<file path="config.mk">
export PLATFORM = ihp-sg13g2
export DESIGN_NAME = hazard_scoreboard
export DESIGN_NICKNAME = d
export VERILOG_FILES = /design/src/rtl/hazard_scoreboard.sv
export SDC_FILE = /design/constraint.sdc
export NUM_CORES = 1
export LEC_CHECK = 0
export BUFFER_PORTS_ARGS = -buffer_cell sg13g2_buf_4
export CAP_MARGIN = 20
export CORE_AREA = 20 20 83 86
export DETAILED_ROUTE_END_ITERATION = 8
export DIE_AREA = 0 0 103 106
export SLEW_MARGIN = 20
export SYNTH_ARGS = -nofsm -noshare
export SYNTH_HDL_FRONTEND = slang
export SYNTH_SLANG_ARGS = --single-unit
</file>
<file path="constraint.sdc">
create_clock -name clk -period 1.5 [get_ports clk]
set_input_delay 0.225 -clock clk [delete_from_list [all_inputs] [get_ports clk]]
set_output_delay 0.225 -clock clk [all_outputs]
set_load 0.05 [all_outputs]
</file>
<file path="src/rtl/hazard_scoreboard.sv">
// Hazard/forwarding scoreboard for ID: tracks in-flight destinations, drives forwarding selects
// and the load-use bubble. Define HAZARD_MD_EN to add the multi-cycle multiply/divide stall sequencer.
//   state    | meaning
//   MD_IDLE  | no multi-cycle op in flight
//   MD_BUSY  | op executing, counter runs down to 0, pipeline held
//   MD_DONE  | result ready for one cycle, then back to idle
module hazard_scoreboard #(
  parameter int STAGES     = 2,
  parameter int REG_ADDR_W = 5,
  parameter int MD_LATENCY = 4,
  parameter int SEL_W      = $clog2(STAGES + 1)
) (
  input  logic                  clk,
  input  logic                  rst,
  input  logic                  id_valid,
  input  logic [REG_ADDR_W-1:0] id_req_a,
  input  logic [REG_ADDR_W-1:0] id_req_b,
  input  logic                  id_use_a,
  input  logic                  id_use_b,
  input  logic                  id_w_en,
  input  logic [REG_ADDR_W-1:0] id_req_w,
  input  logic                  id_is_load,
  input  logic                  id_is_md,
  input  logic                  flush,
  output logic                  bubble,
  output logic [SEL_W-1:0]      fwd_sel_a,
  output logic [SEL_W-1:0]      fwd_sel_b,
  output logic                  md_busy,
  output logic                  md_done
);

  localparam int CNT_W = (MD_LATENCY > 1) ? $clog2(MD_LATENCY) : 1;

  logic [STAGES:1]       vld_q, vld_d, wen_q, wen_d, ld_q, ld_d;
  logic [REG_ADDR_W-1:0] rw_q [1:STAGES];
  logic [REG_ADDR_W-1:0] rw_d [1:STAGES];
  logic [SEL_W-1:0]      sel_a, sel_b;
  logic                  load_use, md_stall, bubble_int, issue;

  // Scan oldest to youngest so the youngest producer overwrites the result.
  function automatic logic [SEL_W-1:0] youngest_match(input logic [REG_ADDR_W-1:0] src,
                                                      input logic use_x);
    youngest_match = '0;
    for (int k = STAGES; k >= 1; k--) begin
      if (vld_q[k] && wen_q[k] && (rw_q[k] == src) && (src != '0) && use_x)
        youngest_match = SEL_W'(k);
    end
  endfunction

  always_comb begin
    sel_a    = youngest_match(id_req_a, id_use_a);
    sel_b    = youngest_match(id_req_b, id_use_b);
    load_use = ld_q[1] && ((sel_a == SEL_W'(1)) || (sel_b == SEL_W'(1)));
  end

  assign bubble_int = load_use | md_stall;
  assign issue      = id_valid & ~bubble_int & ~flush;

  always_comb begin
    vld_d = '0;
    wen_d = '0;
    ld_d  = '0;
    for (int k = 1; k <= STAGES; k++) rw_d[k] = '0;
    vld_d[1] = issue;
    wen_d[1] = issue & id_w_en;
    ld_d[1]  = issue & id_is_load;
    rw_d[1]  = issue ? id_req_w : '0;
    for (int k = 2; k <= STAGES; k++) begin
      vld_d[k] = vld_q[k-1];
      wen_d[k] = wen_q[k-1];
      ld_d[k]  = ld_q[k-1];
      rw_d[k]  = rw_q[k-1];
    end
  end

  always_ff @(posedge clk) begin
    if (rst) begin
      vld_q <= '0;
      wen_q <= '0;
      ld_q  <= '0;
      for (int k = 1; k <= STAGES; k++) rw_q[k] <= '0;
    end else begin
      vld_q <= vld_d;
      wen_q <= wen_d;
      ld_q  <= ld_d;
      rw_q  <= rw_d;
    end
  end

`ifdef HAZARD_MD_EN
  typedef enum logic [1:0] {MD_IDLE = 2'd0, MD_BUSY = 2'd1, MD_DONE = 2'd2} md_state_t;

  md_state_t        md_state_q, md_state_d;
  logic [CNT_W-1:0] md_cnt_q, md_cnt_d;
  logic             md_busy_q, md_busy_d, md_done_q, md_done_d;

  always_comb begin
    md_state_d = md_state_q;
    md_cnt_d   = md_cnt_q;
    case (md_state_q)
      MD_IDLE: if (issue && id_is_md) begin
        md_state_d = MD_BUSY;
        md_cnt_d   = CNT_W'(MD_LATENCY - 1);
      end
      MD_BUSY: if (md_cnt_q == '0) md_state_d = MD_DONE;
               else                md_cnt_d   = md_cnt_q - CNT_W'(1);
      MD_DONE: md_state_d = MD_IDLE;
      default: md_state_d = MD_IDLE;
    endcase
    md_busy_d = (md_state_d == MD_BUSY);
    md_done_d = (md_state_d == MD_DONE);
  end

  always_ff @(posedge clk) begin
    if (rst) begin
      md_state_q <= MD_IDLE;
      md_cnt_q   <= '0;
      md_busy_q  <= 1'b0;
      md_done_q  <= 1'b0;
    end else begin
      md_state_q <= md_state_d;
      md_cnt_q   <= md_cnt_d;
      md_busy_q  <= md_busy_d;
      md_done_q  <= md_done_d;
    end
  end

  assign md_stall = md_busy_q;
  assign md_busy  = md_busy_q & ~rst;
  assign md_done  = md_done_q & ~rst;
`else
  logic unused_md_op;
  assign unused_md_op = id_is_md;
  assign md_stall     = 1'b0;
  assign md_busy      = 1'b0;
  assign md_done      = 1'b0;
`endif

  assign bubble    = bubble_int & ~rst;
  assign fwd_sel_a = rst ? '0 : sel_a;
  assign fwd_sel_b = rst ? '0 : sel_b;

endmodule

</file>
== Word-level counts from Yosys, hierarchy flattened ==
Index checks and enable logic that the tools add are counted.
Word-level totals
  register bits: 15
  bits of input ports: 24
  output and inout port bits: 7
  logic and storage cells: 45
Cells by class
  equal/unequal tests: 6
  muxes and demuxes: 6
  bitwise operators: 9
  reductions and logical operators: 19
Operators with widths (number)
  5-bit equality test: 4
  1-bit logical AND: 15
  2-bit 2-to-1 mux: 6
  5-bit nonzero test: 2
  1-bit AND: 5
  2-bit by 1-bit equality test with 1-bit output (second input constant): 2
  1-bit inverter: 4
  2-bit OR reduction: 1
  1-bit logical OR: 1

== Logic depth before layout (Yosys ltp) ==
Gate-level depths: netlist of the first run.
  depth after elaboration: 14
  mapped depth: 5
  gate-level depth less buffers: 5

== Worst setup path before layout of the first run ==
OpenSTA, ideal clock, no wires.
  path kind: input port to output port
  start: in id_req_b[2]
  end: out bubble
  arrival: 1.211 ns
  data required time: 1.275 ns
  setup slack: 0.064 ns
  stages on the path: 5
  path buffers: 0
  cell sequence: xnor2_1 > nand4_1 > or4_2 > a21oi_2 > nor2b_1
Between the ends
  word-level cells in the longest chain between the ends: 10
  elaborated cells between the ends (all ways): 15
  those cells by class: eq/ne: 3; mux: 2; bitwise: 1; reduce/logical: 9
RTL lines
  from (decl): RTL line 17  | input logic [REG_ADDR_W-1:0] id_req_b,
  5-bit equality test: RTL line 45  | if (vld_q[k] && wen_q[k] && (rw_q[k] == src) && (src != '0) && use_x)
  1-bit logical AND (3 in a row): RTL line 45
  2-bit 2-to-1 mux: RTL line 45
  2-bit 2-to-1 mux (*): RTL line 45
  2-bit by 1-bit equality test with 1-bit output (*): RTL line 53  | load_use = ld_q[1] && ((sel_a == SEL_W'(1)) || (sel_b == SEL_W'(1)));
  1-bit logical OR (*): RTL line 53
  1-bit logical AND (*): RTL line 53
  1-bit AND (*): RTL line 139  | assign bubble = bubble_int & ~rst;
  to (decl): RTL line 25  | output logic bubble,
Every way passes the cells marked *; elsewhere a longest branch is shown, timed or not.

== Worst setup path in the final report of the first run ==
  start: reg rw_q (netlist bit rw_d[4])
  end: out bubble
Between the ends
  word-level cells in the longest chain between the ends: 9
  elaborated cells between the ends (all ways): 15
  those cells by class: eq/ne: 4; mux: 2; bitwise: 1; reduce/logical: 8
RTL lines
  from (decl): RTL line 35  | logic [REG_ADDR_W-1:0] rw_q [1:STAGES];
  from (signal assigned): RTL line 86  | rw_q <= rw_d;
  5-bit equality test: RTL line 45
  1-bit logical AND (3 in a row): RTL line 45
  2-bit 2-to-1 mux: RTL line 45
  2-bit by 1-bit equality test with 1-bit output: RTL line 53
  1-bit logical OR (*): RTL line 53
  1-bit logical AND (*): RTL line 53
  1-bit AND (*): RTL line 139
Marked as above.

==> summary.txt, run 1 <==
Status
  • Status: finished, final reports clean

Detailed routing
  • DRC Markers: 0
  • WL final: 2860 um
  • DR WL/cell: 21.2 um
  • Routed Antenna Nets: 0
  • Metal3 routed WL: 1460 um
  • Via count: 683
  • DRT iter0 DRCs: 55
  • DR WL Metal4: 46 um
  • Drt pass-1 iters: 4
  • WL Metal2: 1360 um
  • Vias per cell: 5.06
  • Max Used Layer: Metal4

Synth
  • Post-synthesis xor/xnor area fraction: 0.195
  • Gate Count Post-Synth: 84
  • Syn avg cell area: 17.7 um2
  • Synth unique cells: 21
  • Register area share after synthesis: 0.493
  • Simple-gate share of the synthesized area: 0.236
  • Compound-cell area share of the yosys netlist: 0.0219
  • Yosys warnings: 1
  • Post-synthesis mux area share: 0
  • Largest family of logic cells by synthesized area: simple AND/OR/NAND/NOR gates
  • Mapped Area: 1490 um2
  • Register bit total from synthesis: 15

Worst setup path
  • Worst Setup EP: bubble
  • Max Fanout on Critical Path: 3
  • CP Capture Type: output pin
  • CP required: 1.27 ns
  • Worst EP arrival: 1.18 ns
  • Worst-path cell chain: xnor2_1, nand4_1, or4_2, a21oi_2, nor2b_2, buf_8
  • Worst r2r path cells: 6
  • CP top delay family: simple AND/OR/NAND/NOR gates
  • R2R Setup Slk: 0.37 ns
  • Critical path launch point type: register
  • Crit path largest cell delay: 0.25 ns
  • R2R Path End: ld_q[1]$_SDFF_PP0_
  • Critical path class: reg -> out
  • Worst path depth: 6
  • Worst setup path start: rw_d[4]$_SDFF_PP0_
  • Worst path bufs/invs: 1
  • Slowest-stage cell, CP: or4_2
  • R2R Path Start: rw_d[4]$_SDFF_PP0_

Worst hold path
  • Hold Path Class: in -> reg

Placement
  • Number of port buffers: 27
  • DP Area: 1980 um2
  • Final HPWL DP: 2470 um
  • GP Congestion: 0.537

Timing
  • Max-fanout violation count: 0
  • Clock skew: 0.00251 ns
  • Fmax: 712 MHz
  • RSZ-0062 raised after global routing: no
  • Normalized max-slew margin: 0.927
  • Period minus WS final: 1.40 ns
  • Setup TNS: 0 ns
  • Fin crit share: 0.936
  • Worst-Margin Slew: 0.183 ns
  • Setup violators final: 0
  • Hold Fails Final Rpt: 0
  • Min Hold Slack: 0.196 ns
  • Max-slew violations: 0

Layout
  • Area growth syn-to-layout: 39.5%
  • Share of cells above drive strength 1: 0.281
  • Layout Nets: 160
  • Final instance area: 2080 um2
  • Multi-input gate area: 679 um2
  • N_diodes: 0
  • Fill cell count: 221
  • Register Area: 737 um2

Clock network
  • Clock sinks: 15
  • Root buffer cell: buf_2
  • CTS tree: done
  • CTS Buf Count: 5
  • Worst-Skew Late Latency: 0.18 ns
  • Clk pin slew, worst setup/hold paths: 0.05 ns
  • CTS H-Tree Depth: 2
  • Clock Path Buffers: 2
  • Post-CTS Hold Buffers: 0

GRT
  • Initial antenna violation count: 0
  • Overflow after GRT: 0
  • Number of global-route vias before repair: 716
  • First-pass GRT wire length: 4640 um
  • Largest net degree at the start of global routing: 9
  • GRT Overall Usage: 0.0408

Floorplanning
  • Die width: 103 um
  • Row cnt: 16
  • Die outline height: 106 um
  • Core footprint: 3770 um2
  • I/O pins: 31
  • Initial Utilization: 0.395
  • Tap cells: 0
  • Die ar.: 10900 um2

Power and ir drop
  • PwrDens: 380 nW/um2
  • VDD IR max: 0.00563 V
  • Total power draw: 0.000789 W
  • Leak: 115 nW

Flow run
  • Maxcap violations: 0
==> synthesized netlist by cell type <==
cell type,count,share of area
nor2_1,2,0.0097
and4_1,1,0.0097
nor3_1,1,0.0061
nand2_1,3,0.015
nand3b_1,1,0.0085
tielo,1,0.0049
xor2_1,4,0.039
buf_1,3,0.015
and4_2,1,0.011
inv_1,8,0.029
nand4_1,2,0.015
a21oi_2,1,0.0097
or4_1,2,0.019
xnor2_1,16,0.16
nor4_1,9,0.066
tiehi,1,0.0049
nand2b_1,1,0.0061
o21ai_1,2,0.012
dfrbpq_1,15,0.49
nor2b_1,8,0.049
or4_2,2,0.022
==> what timing repair did <==
item / 4_1_cts / 5_1_grt
setup endpoints to repair: 0 / 1
setup buffers: 0 / 4
gates resized for setup: 0 / 3
==> worst min path at each step <==
stage	startpoint	end	slack [ns]	depth (start not counted)
final	id_req_w[3]	rw_d[3]$_SDFF_PP0_	0.20	3
after global routing	id_req_w[3]	rw_d[3]$_SDFF_PP0_	0.17	3
after CTS	id_w_en	wen_q[1]$_SDFF_PP0_	0.19	3
after detailed placement	wen_q[1]$_SDFF_PP0_	wen_q[2]$_SDFF_PP0_	0.27	1
after global placement	wen_q[1]$_SDFF_PP0_	wen_q[2]$_SDFF_PP0_	0.26	1
after floorplan	vld_q[1]$_SDFF_PP0_	vld_q[2]$_SDFF_PP0_	0.26	1
==> layout by cell type (no fill, tap or decap), types with 3 or more instances in the layout <==
master	instances
buf_1	6
buf_2	5
buf_4	26
dfrbpq_1	14
inv_1	9
nand2_1	3
nor2b_1	7
nor4_1	9
tiehi	15
xnor2_1	16
xor2_1	4
==> metal layers <==
layer / vias up / GRT usage
Metal3: 6 / 0.0681
Metal5: - / 0
Metal4: 0 / 0
Metal2: 299 / 0.0998
Metal1: 378 / -
==> worst reg2reg max path, stage delays in order, from the launching register on <==
cell and delay [ns]:
dfrbpq_1 0.21, xnor2_1 0.10, nand4_1 0.13, or4_2 0.25, a21oi_2 0.09, buf_1 0.16
nor4_1 0.07
==> through the flow <==
stage / utilization / setup slack, ns / cells
2_1_floorplan: - / 0.0643 / 99
3_3_place_gp: 0.525 / 0.140 / 125
3_5_place_dp: 0.525 / 0.118 / 125
4_1_cts: 0.539 / 0.00607 / 131
5_1_grt: 0.550 / 0.00297 / 135
6_report: 0.550 / 0.0954 / 135
==> power breakdown <==
group,switching [W],internal (W)
clock,0.0000840,0.0000676
combinational,0.0000373,0.0000461
sequential,0.00000349,0.000550
==> cell type report <==
cell class / count / area share
Clock buffer: 5 / 0.0218
Tie cell: 17 / 0.0594
Timing Repair Buffer: 33 / 0.214
Multi-Input combinational cell: 56 / 0.327
Sequential cell: 15 / 0.355
Inverter: 8 / 0.0210
Clock inverter: 1 / 0.00262
==> sequential cells by signal (all words and copies together), names as in the netlist <==
signal,flops
ld_q,1
rw_d,5
rw_q,5
vld_q,2
wen_q,2
==> logic make-up (layout without fill, tap and decap cells) <==
logic type	after synthesis	in the layout
simple gates	33	33
xor+xnor	20	20
flops	15	15
buf+inv	11	47
compound gates	3	3
other cells	2	17
(Power assumes the default switching activity.)
==> run 2: changes to the inputs <==
CTS_BUF_LIST = sg13g2_buf_4 sg13g2_buf_8   (was default)
==> run 2 against run 1 <==
  * Clock skew fell by 0.0012 ns
  * Non-clock buffer count unchanged
  * Fmax is 0.53% lower
  * Sequential power is essentially flat
  * Core utilization increased by 0.67 points
  * First-iteration DRC count fell by 11%
  * Setup slack worse by 0.0075 ns
  * Critical path type unchanged
  * Highest routed layer unchanged
==> summary.txt, run 2 (synthesized netlist as in run 1, its figures left out) <==
Timing
  • Max-slew violations: 0 (unchanged)
  • Setup TNS: 0 ns (unchanged)
  • Fmax: 708 MHz (-0.53%)
  • Period minus WS final: 1.41 ns (+0.00752 ns)
  • Worst-Margin Slew: 0.183 ns (-0.000137 ns)
  • Normalized max-slew margin: 0.927 (about the same)
  • Clock skew: 0.00127 ns (-0.00124 ns)
  • Max-fanout violation count: 0 (unchanged)
  • RSZ-0062 raised after global routing: no
  • Setup violators final: 0 (unchanged)
  • Hold Fails Final Rpt: 0 (unchanged)
  • Fin crit share: 0.941 (+0.00501)

Worst hold path
  • Hold Path Class: in -> reg
  • Worst Hold Launch: id_req_w[3]
  • WHS Endpoint: rw_d[3]$_SDFF_PP0_
  • Hold path cells: 3 (unchanged)

Floorplanning
  • I/O pins: 31 (unchanged)
  • Initial Utilization: 0.395 (unchanged)
  • Tap cells: 0 (unchanged)
  • Die width: 103 um (unchanged)
  • Die outline height: 106 um (unchanged)
  • Core footprint: 3770 um2 (unchanged)
  • Row cnt: 16 (unchanged)
  • Die ar.: 10900 um2 (unchanged)

Worst setup path
  • R2R Setup Slk: 0.36 ns (about the same)
  • CP required: 1.27 ns (about the same)
  • Critical path class: reg -> out
  • CP Capture Type: output pin
  • Worst path bufs/invs: 1 (unchanged)
  • R2R Path Start: rw_d[3]$_SDFF_PP0_
  • Slowest-stage cell, CP: or4_2
  • Critical path launch point type: register
  • R2R Path End: ld_q[1]$_SDFF_PP0_
  • Max Fanout on Critical Path: 3 (unchanged)
  • CP top delay family: simple AND/OR/NAND/NOR gates
  • Worst EP arrival: 1.19 ns (about the same)
  • Worst-path cell chain: xnor2_1, nand4_1, or4_2, a21oi_2, nor2b_2, buf_8
  • Crit path largest cell delay: 0.25 ns (about the same)
  • Worst r2r path cells: 6 (unchanged)

Clock network
  • Clock sinks: 15 (unchanged)
  • Clk pin slew, worst setup/hold paths: 0.03 ns (-0.02 ns)
  • CTS Buf Count: 5 (unchanged)
  • CTS H-Tree Depth: 2 (unchanged)
  • Root buffer cell: buf_4
  • CTS tree: done
  • Worst-Skew Late Latency: 0.18 ns (about the same)
  • Clock Path Buffers: 2 (unchanged)

Power and ir drop
  • VDD IR max: 0.00565 V (+0.26%)
  • PwrDens: 404 nW/um2 (+6.4%)
  • Seq pwr share: 0.654 (-0.048)
  • Internal power: 0.000722 W (+8.7%)
  • Combinational Power Share: 0.098 (-0.008)
  • Clock power frac: 0.248 (+0.056)
  • Leak: 114 nW (-0.76%)
  • Psw: 0.000128 W (+2.6%)
  • Switch share: 0.151 (-0.00749)

Detailed routing
  • Drt pass-1 iters: 4 (unchanged)
  • Routed Antenna Nets: 0 (unchanged)
  • Vias per cell: 5.12 (+1.2%)
  • DR WL/cell: 21.1 um (-0.28%)
  • Via count: 691 (+1.2%)
  • DRC Markers: 0 (unchanged)
  • DRT iter0 DRCs: 49 (-11%)
  • WL final: 2860 um (-0.28%)

Layout
  • Most frequent cells in the layout: 31 x buf_4, 16 x xnor2_1, 15 x dfrbpq_1, 15 x tiehi
  • Fin util: 0.557 (+0.00673)
  • Commonest non-fill, non-tap cell in the layout: buf_4
  • Share of cells above drive strength 1: 0.274 (-0.00741)
  • Layout Nets: 160 (unchanged)
  • Area growth syn-to-layout: 41.2%
  • N_diodes: 0 (unchanged)

Placement
  • Final HPWL DP: 2470 um (unchanged)
  • Number of port buffers: 27 (unchanged)
  • GP Congestion: 0.537 (unchanged)

GRT
  • Initial antenna violation count: 0 (unchanged)
  • First-pass GRT wire length: 4630 um (-0.32%)
  • Largest net degree at the start of global routing: 9 (unchanged)
  • Number of global-route vias before repair: 714 (-0.28%)
  • GRT Overall Usage: 0.0406 (-0.000289)
  • Overflow after GRT: 0 (unchanged)

Flow run
  • Maxcap violations: 0 (unchanged)

Status
  • Status: finished, final reports clean
run 2: cell types whose count changed in the layout (fill, tap and decap cells not counted):
cell	before	now
buf_4	26	31
dfrbpq_1	14	15
dfrbpq_2	1	0
buf_2	5	0
run 2: repair_timing:
item | CTS | global route
endpoints found under the setup margin | 0 | 1
endpoints found under the hold margin | 0 | 0
gates resized for setup | 0 | 2
hold buffers | 0 | 0
setup buffers | 0 | 4
run 2: per-layer routing:
layer   routed length (um)  up-vias  track usage
Metal5                   0        -            0
Metal4                   8        0            0
Metal3                1470        4       0.0662
Metal2                1380      306        0.101
Metal1                   -      381            -
run 2: cell type report:
type,instances,area [um2]
clock buffer,5,72.6
fill,220,1670
tie,17,123
clock inverter,1,5.44
multi-input combinational,56,679
sequential,15,735
inverter,8,43.5
timing repair buffer,33,445
run 2: how the worst max path moves through the flow:
stage	from	endpoint	slack [ns]	depth (start not counted)
finish	rw_d[3]$_SDFF_PP0_	bubble	0.09	6
CTS	rw_d[3]$_SDFF_PP0_	bubble	0.01	6
global route	rw_d[3]$_SDFF_PP0_	bubble	0.007	6
global placement	id_req_a[3]	bubble	0.14	7
detailed placement	id_req_b[2]	bubble	0.12	7
floorplan	id_req_b[2]	bubble	0.06	5
run 2: metrics by stage:
| step | hold slack (ns) | total power [W] | instances | area, um2 | setup slack, ns |
|---|---|---|---|---|---|
| after floorplan | 0.257 | 0.000598 | 99 | 1600 | 0.0643 |
| after global placement | 0.261 | 0.000642 | 125 | 1980 | 0.140 |
| after detailed placement | 0.267 | 0.000643 | 125 | 1980 | 0.118 |
| after CTS | 0.193 | 0.000856 | 131 | 2060 | 0.0138 |
| after global routing | 0.193 | 0.000885 | 135 | 2100 | 0.00676 |
| final | 0.198 | 0.000850 | 135 | 2100 | 0.0879 |
run 2: worst min-delay path, stage by stage:
cell	delay, ns
buf_4	0.06
inv_1	0.03
nor4_1	0.03
run 2: power groups by stage:
stage	Clock [W]	Combinational, W	Sequential, W
floorplan	0	0.0000384	0.000560
global placement	0	0.0000811	0.000561
detailed placement	0	0.0000824	0.000561
CTS	0.000219	0.0000826	0.000555
global route	0.000238	0.0000915	0.000555
finish	0.000211	0.0000836	0.000555
==> run 3: changes to the inputs <==
ABC_AREA = 1   (was default)
PLACE_DENSITY = 0.67   (was default)
==> run 3 against run 2 <==
  * Clock power rose by 4%
  * Critical path depth up 2
  * Non-clock buffer count shrank 5
  * Fmax is 8.5% higher
  * Critical endpoint unchanged
==> summary.txt, run 3 <==
Status
  • Status: finished, final reports clean

Synth
  • Synth top area share: 0.455 (-0.0382)
  • Simple-gate share of the synthesized area: 0.311 (+0.0750)
  • Top cell type by total area after synthesis: dfrbpq_1
  • Synth unique cells: 23 (+9.5%)
  • Gate Count Post-Synth: 111 (+32%)
  • Post-synthesis xor/xnor area fraction: 0.117 (-0.0780)
  • Mapped Area: 1610 um2 (+8.4%)
  • Register bit total from synthesis: 15 (unchanged)
  • Post-synthesis mux area share: 0 (unchanged)
  • Syn avg cell area: 14.5 um2 (-18%)
  • Yosys warnings: 1 (unchanged)
  • Largest family of logic cells by synthesized area: simple AND/OR/NAND/NOR gates
  • Register area share after synthesis: 0.455 (-0.0382)
  • Count leader, synth: nor2b_1
  • Most instantiated cells after synthesis: 17 x nor2b_1, 15 x dfrbpq_1, 14 x nand2_1
  • Ys flop type: dfrbpq_1
  • Top post-synthesis cells by area: dfrbpq_1 46%, xnor2_1 9.9%, nor2b_1 9.6%
  • Compound-cell area share of the yosys netlist: 0.0493 (+0.0274)

GRT
  • First-pass GRT wire length: 5000 um (+7.9%)
  • Largest net degree at the start of global routing: 9 (unchanged)
  • GRT Overall Usage: 0.0446 (+0.00405)
  • Initial antenna violation count: 0 (unchanged)
  • GRT Metal3 Usage: 0.0662 (unchanged)
  • Routing usage on Metal2: 0.120 (+0.0193)
  • Number of global-route vias before repair: 785 (+9.9%)
  • GRT Max-Usage Layer: Metal2
  • Overflow after GRT: 0 (unchanged)
  • Metal4 Use GR: 0 (unchanged)

Worst setup path
  • CP required: 1.27 ns (about the same)
  • R2R Path Start: rw_d[1]$_SDFF_PP0_
  • Worst EP arrival: 1.08 ns (-0.11 ns)
  • R2R Setup Slk: 0.57 ns (+0.21 ns)
  • Worst setup path start: rw_d[1]$_SDFF_PP0_
  • CP top delay family: simple AND/OR/NAND/NOR gates
  • Worst r2r path cells: 8 (+2)
  • Crit-path most repeated cell: nand2_2
  • Critical path class: reg -> out
  • R2R Path End: rw_d[3]$_SDFF_PP0_
  • Worst-path cell chain: xnor2_1, nand2_1, nor2_1, nand2_2, nand2_2, nand2_2, nor2_1, buf_4
  • Critical path launch point type: register
  • Max Fanout on Critical Path: 3 (unchanged)
  • Slowest-stage cell, CP: dfrbpq_1
  • Crit path largest cell delay: 0.22 ns (-0.03 ns)
  • CP Capture Type: output pin
  • Worst path bufs/invs: 1 (unchanged)

Timing
  • Max-fanout violation count: 0 (unchanged)
  • Normalized max-slew margin: 0.934 (+0.00719)
  • Period minus WS final: 1.30 ns (-0.110 ns)
  • Fmax: 768 MHz (+8.5%)
  • Max-slew violations: 0 (unchanged)
  • RSZ-0062 raised after global routing: no
  • Fin crit share: 0.868 (-0.0734)
  • Setup TNS: 0 ns (unchanged)
  • Hold Fails Final Rpt: 0 (unchanged)
  • Setup violators final: 0 (unchanged)
  • Clock skew: 0.00275 ns (+0.00148 ns)
  • Worst-Margin Slew: 0.165 ns (-0.0180 ns)
  • Min Hold Slack: 0.192 ns (-0.00598 ns)

Detailed routing
  • Vias per cell: 4.69 (-8.3%)
  • WL final: 3130 um (+9.5%)
  • DR WL/cell: 19.9 um (-5.9%)
  • DRT iter0 DRCs: 27 (-45%)
  • DRC Markers: 0 (unchanged)
  • Via count: 737 (+6.7%)
  • Drt pass-1 iters: 4 (unchanged)
  • Routed Antenna Nets: 0 (unchanged)

Layout
  • Register Area: 735 um2 (unchanged)
  • N_diodes: 0 (unchanged)
  • Multi-input gate area: 771 um2 (+14%)
  • Most frequent cells in the layout: 32 x buf_4, 17 x nor2b_1, 15 x dfrbpq_1, 15 x tiehi, 14 x nand2_1
  • Share of cells above drive strength 1: 0.274 (about the same)
  • Commonest non-fill, non-tap cell in the layout: buf_4
  • Area growth syn-to-layout: 34.9%
  • Layout Nets: 182 (+14%)
  • Fill cell count: 209 (-5.0%)

Clock network
  • Post_cts resized: 0 (unchanged)
  • CTS Buf Count: 5 (unchanged)
  • Post-CTS Hold Buffers: 0 (unchanged)
  • Worst-Skew Late Latency: 0.18 ns (about the same)
  • Clock sinks: 15 (unchanged)
  • Clock Path Buffers: 2 (unchanged)
  • Root buffer cell: buf_4
  • CTS tree: done
  • Clk pin slew, worst setup/hold paths: 0.03 ns (about the same)
  • CTS H-Tree Depth: 2 (unchanged)
  • Post-CTS Setup Inserts: 0 (unchanged)

Power and ir drop
  • PwrDens: 398 nW/um2 (-1.5%)
  • Leak: 113 nW (-0.63%)
  • VDD IR max: 0.0106 V (+88%)

Floorplanning
  • Tap cells: 0 (unchanged)
  • Die width: 103 um (unchanged)
  • Initial Utilization: 0.428 (+0.0332)
  • Core footprint: 3770 um2 (unchanged)
  • Die ar.: 10900 um2 (unchanged)
  • Row cnt: 16 (unchanged)
  • I/O pins: 31 (unchanged)
  • Die outline height: 106 um (unchanged)

Worst hold path
  • Hold path cells: 2 (-1)
  • Worst Hold Launch: id_req_w[4]
  • Hold Path Class: in -> reg
  • WHS Endpoint: rw_d[4]$_SDFF_PP0_

Placement
  • GP Congestion: 0.543 (+1.2%)
  • Final HPWL DP: 2700 um (+9.0%)
  • Number of port buffers: 27 (unchanged)

Flow run
  • Maxcap violations: 0 (unchanged)
==> run 3: cells by family after synthesis <==
logic type	Yosys count
AOI/OAI and AO/OA	8
buffers and inverters	16
and+or+nand+nor	57
other	2
xor gates and xnor gates	13
DFF	15
==> run 3: worst max-delay path by stage <==
| stage | end | slack (ns) | cells past startpoint |
|---|---|---|---|
| global placement | bubble | 0.35 | 9 |
| CTS | bubble | 0.15 | 8 |
| detailed placement | bubble | 0.30 | 9 |
| global route | bubble | 0.07 | 8 |
| finish | bubble | 0.20 | 8 |
| floorplan | bubble | 0.36 | 7 |
==> run 3: layout make-up <==
cell class / count / area share
tie: 17 / 0.0566
clock inverter: 1 / 0.00250
clock buffer: 5 / 0.0333
multi-input combinational: 78 / 0.354
inverter: 13 / 0.0333
sequential: 15 / 0.337
timing repair buffer: 28 / 0.183
==> run 3: through the flow <==
stage,cell area [um2],std cells,power [W],util,worst slack (ns)
after floorplan,1720,126,0.000607,-,0.359
after global placement,2100,151,0.000649,0.557,0.354
after detailed placement,2100,151,0.000652,0.557,0.304
after CTS,2180,157,0.000876,0.577,0.154
after global routing,2180,157,0.000906,0.577,0.0706
final,2180,157,0.000868,0.577,0.198
==> run 3: routing by layer <==
| metal | part of all wire | wire, um |
|---|---|---|
| Metal3 | 0.43 | 1350 |
| Metal2 | 0.55 | 1710 |
| Metal5 | 0 | 0 |
| Metal4 | 0.021 | 67 |
==> run 3: report_power, final <==
part           internal [W]  total (W)  switching [W]
combinational     0.0000507  0.0000915      0.0000408
sequential         0.000552   0.000556     0.00000435
clock              0.000124   0.000220      0.0000962
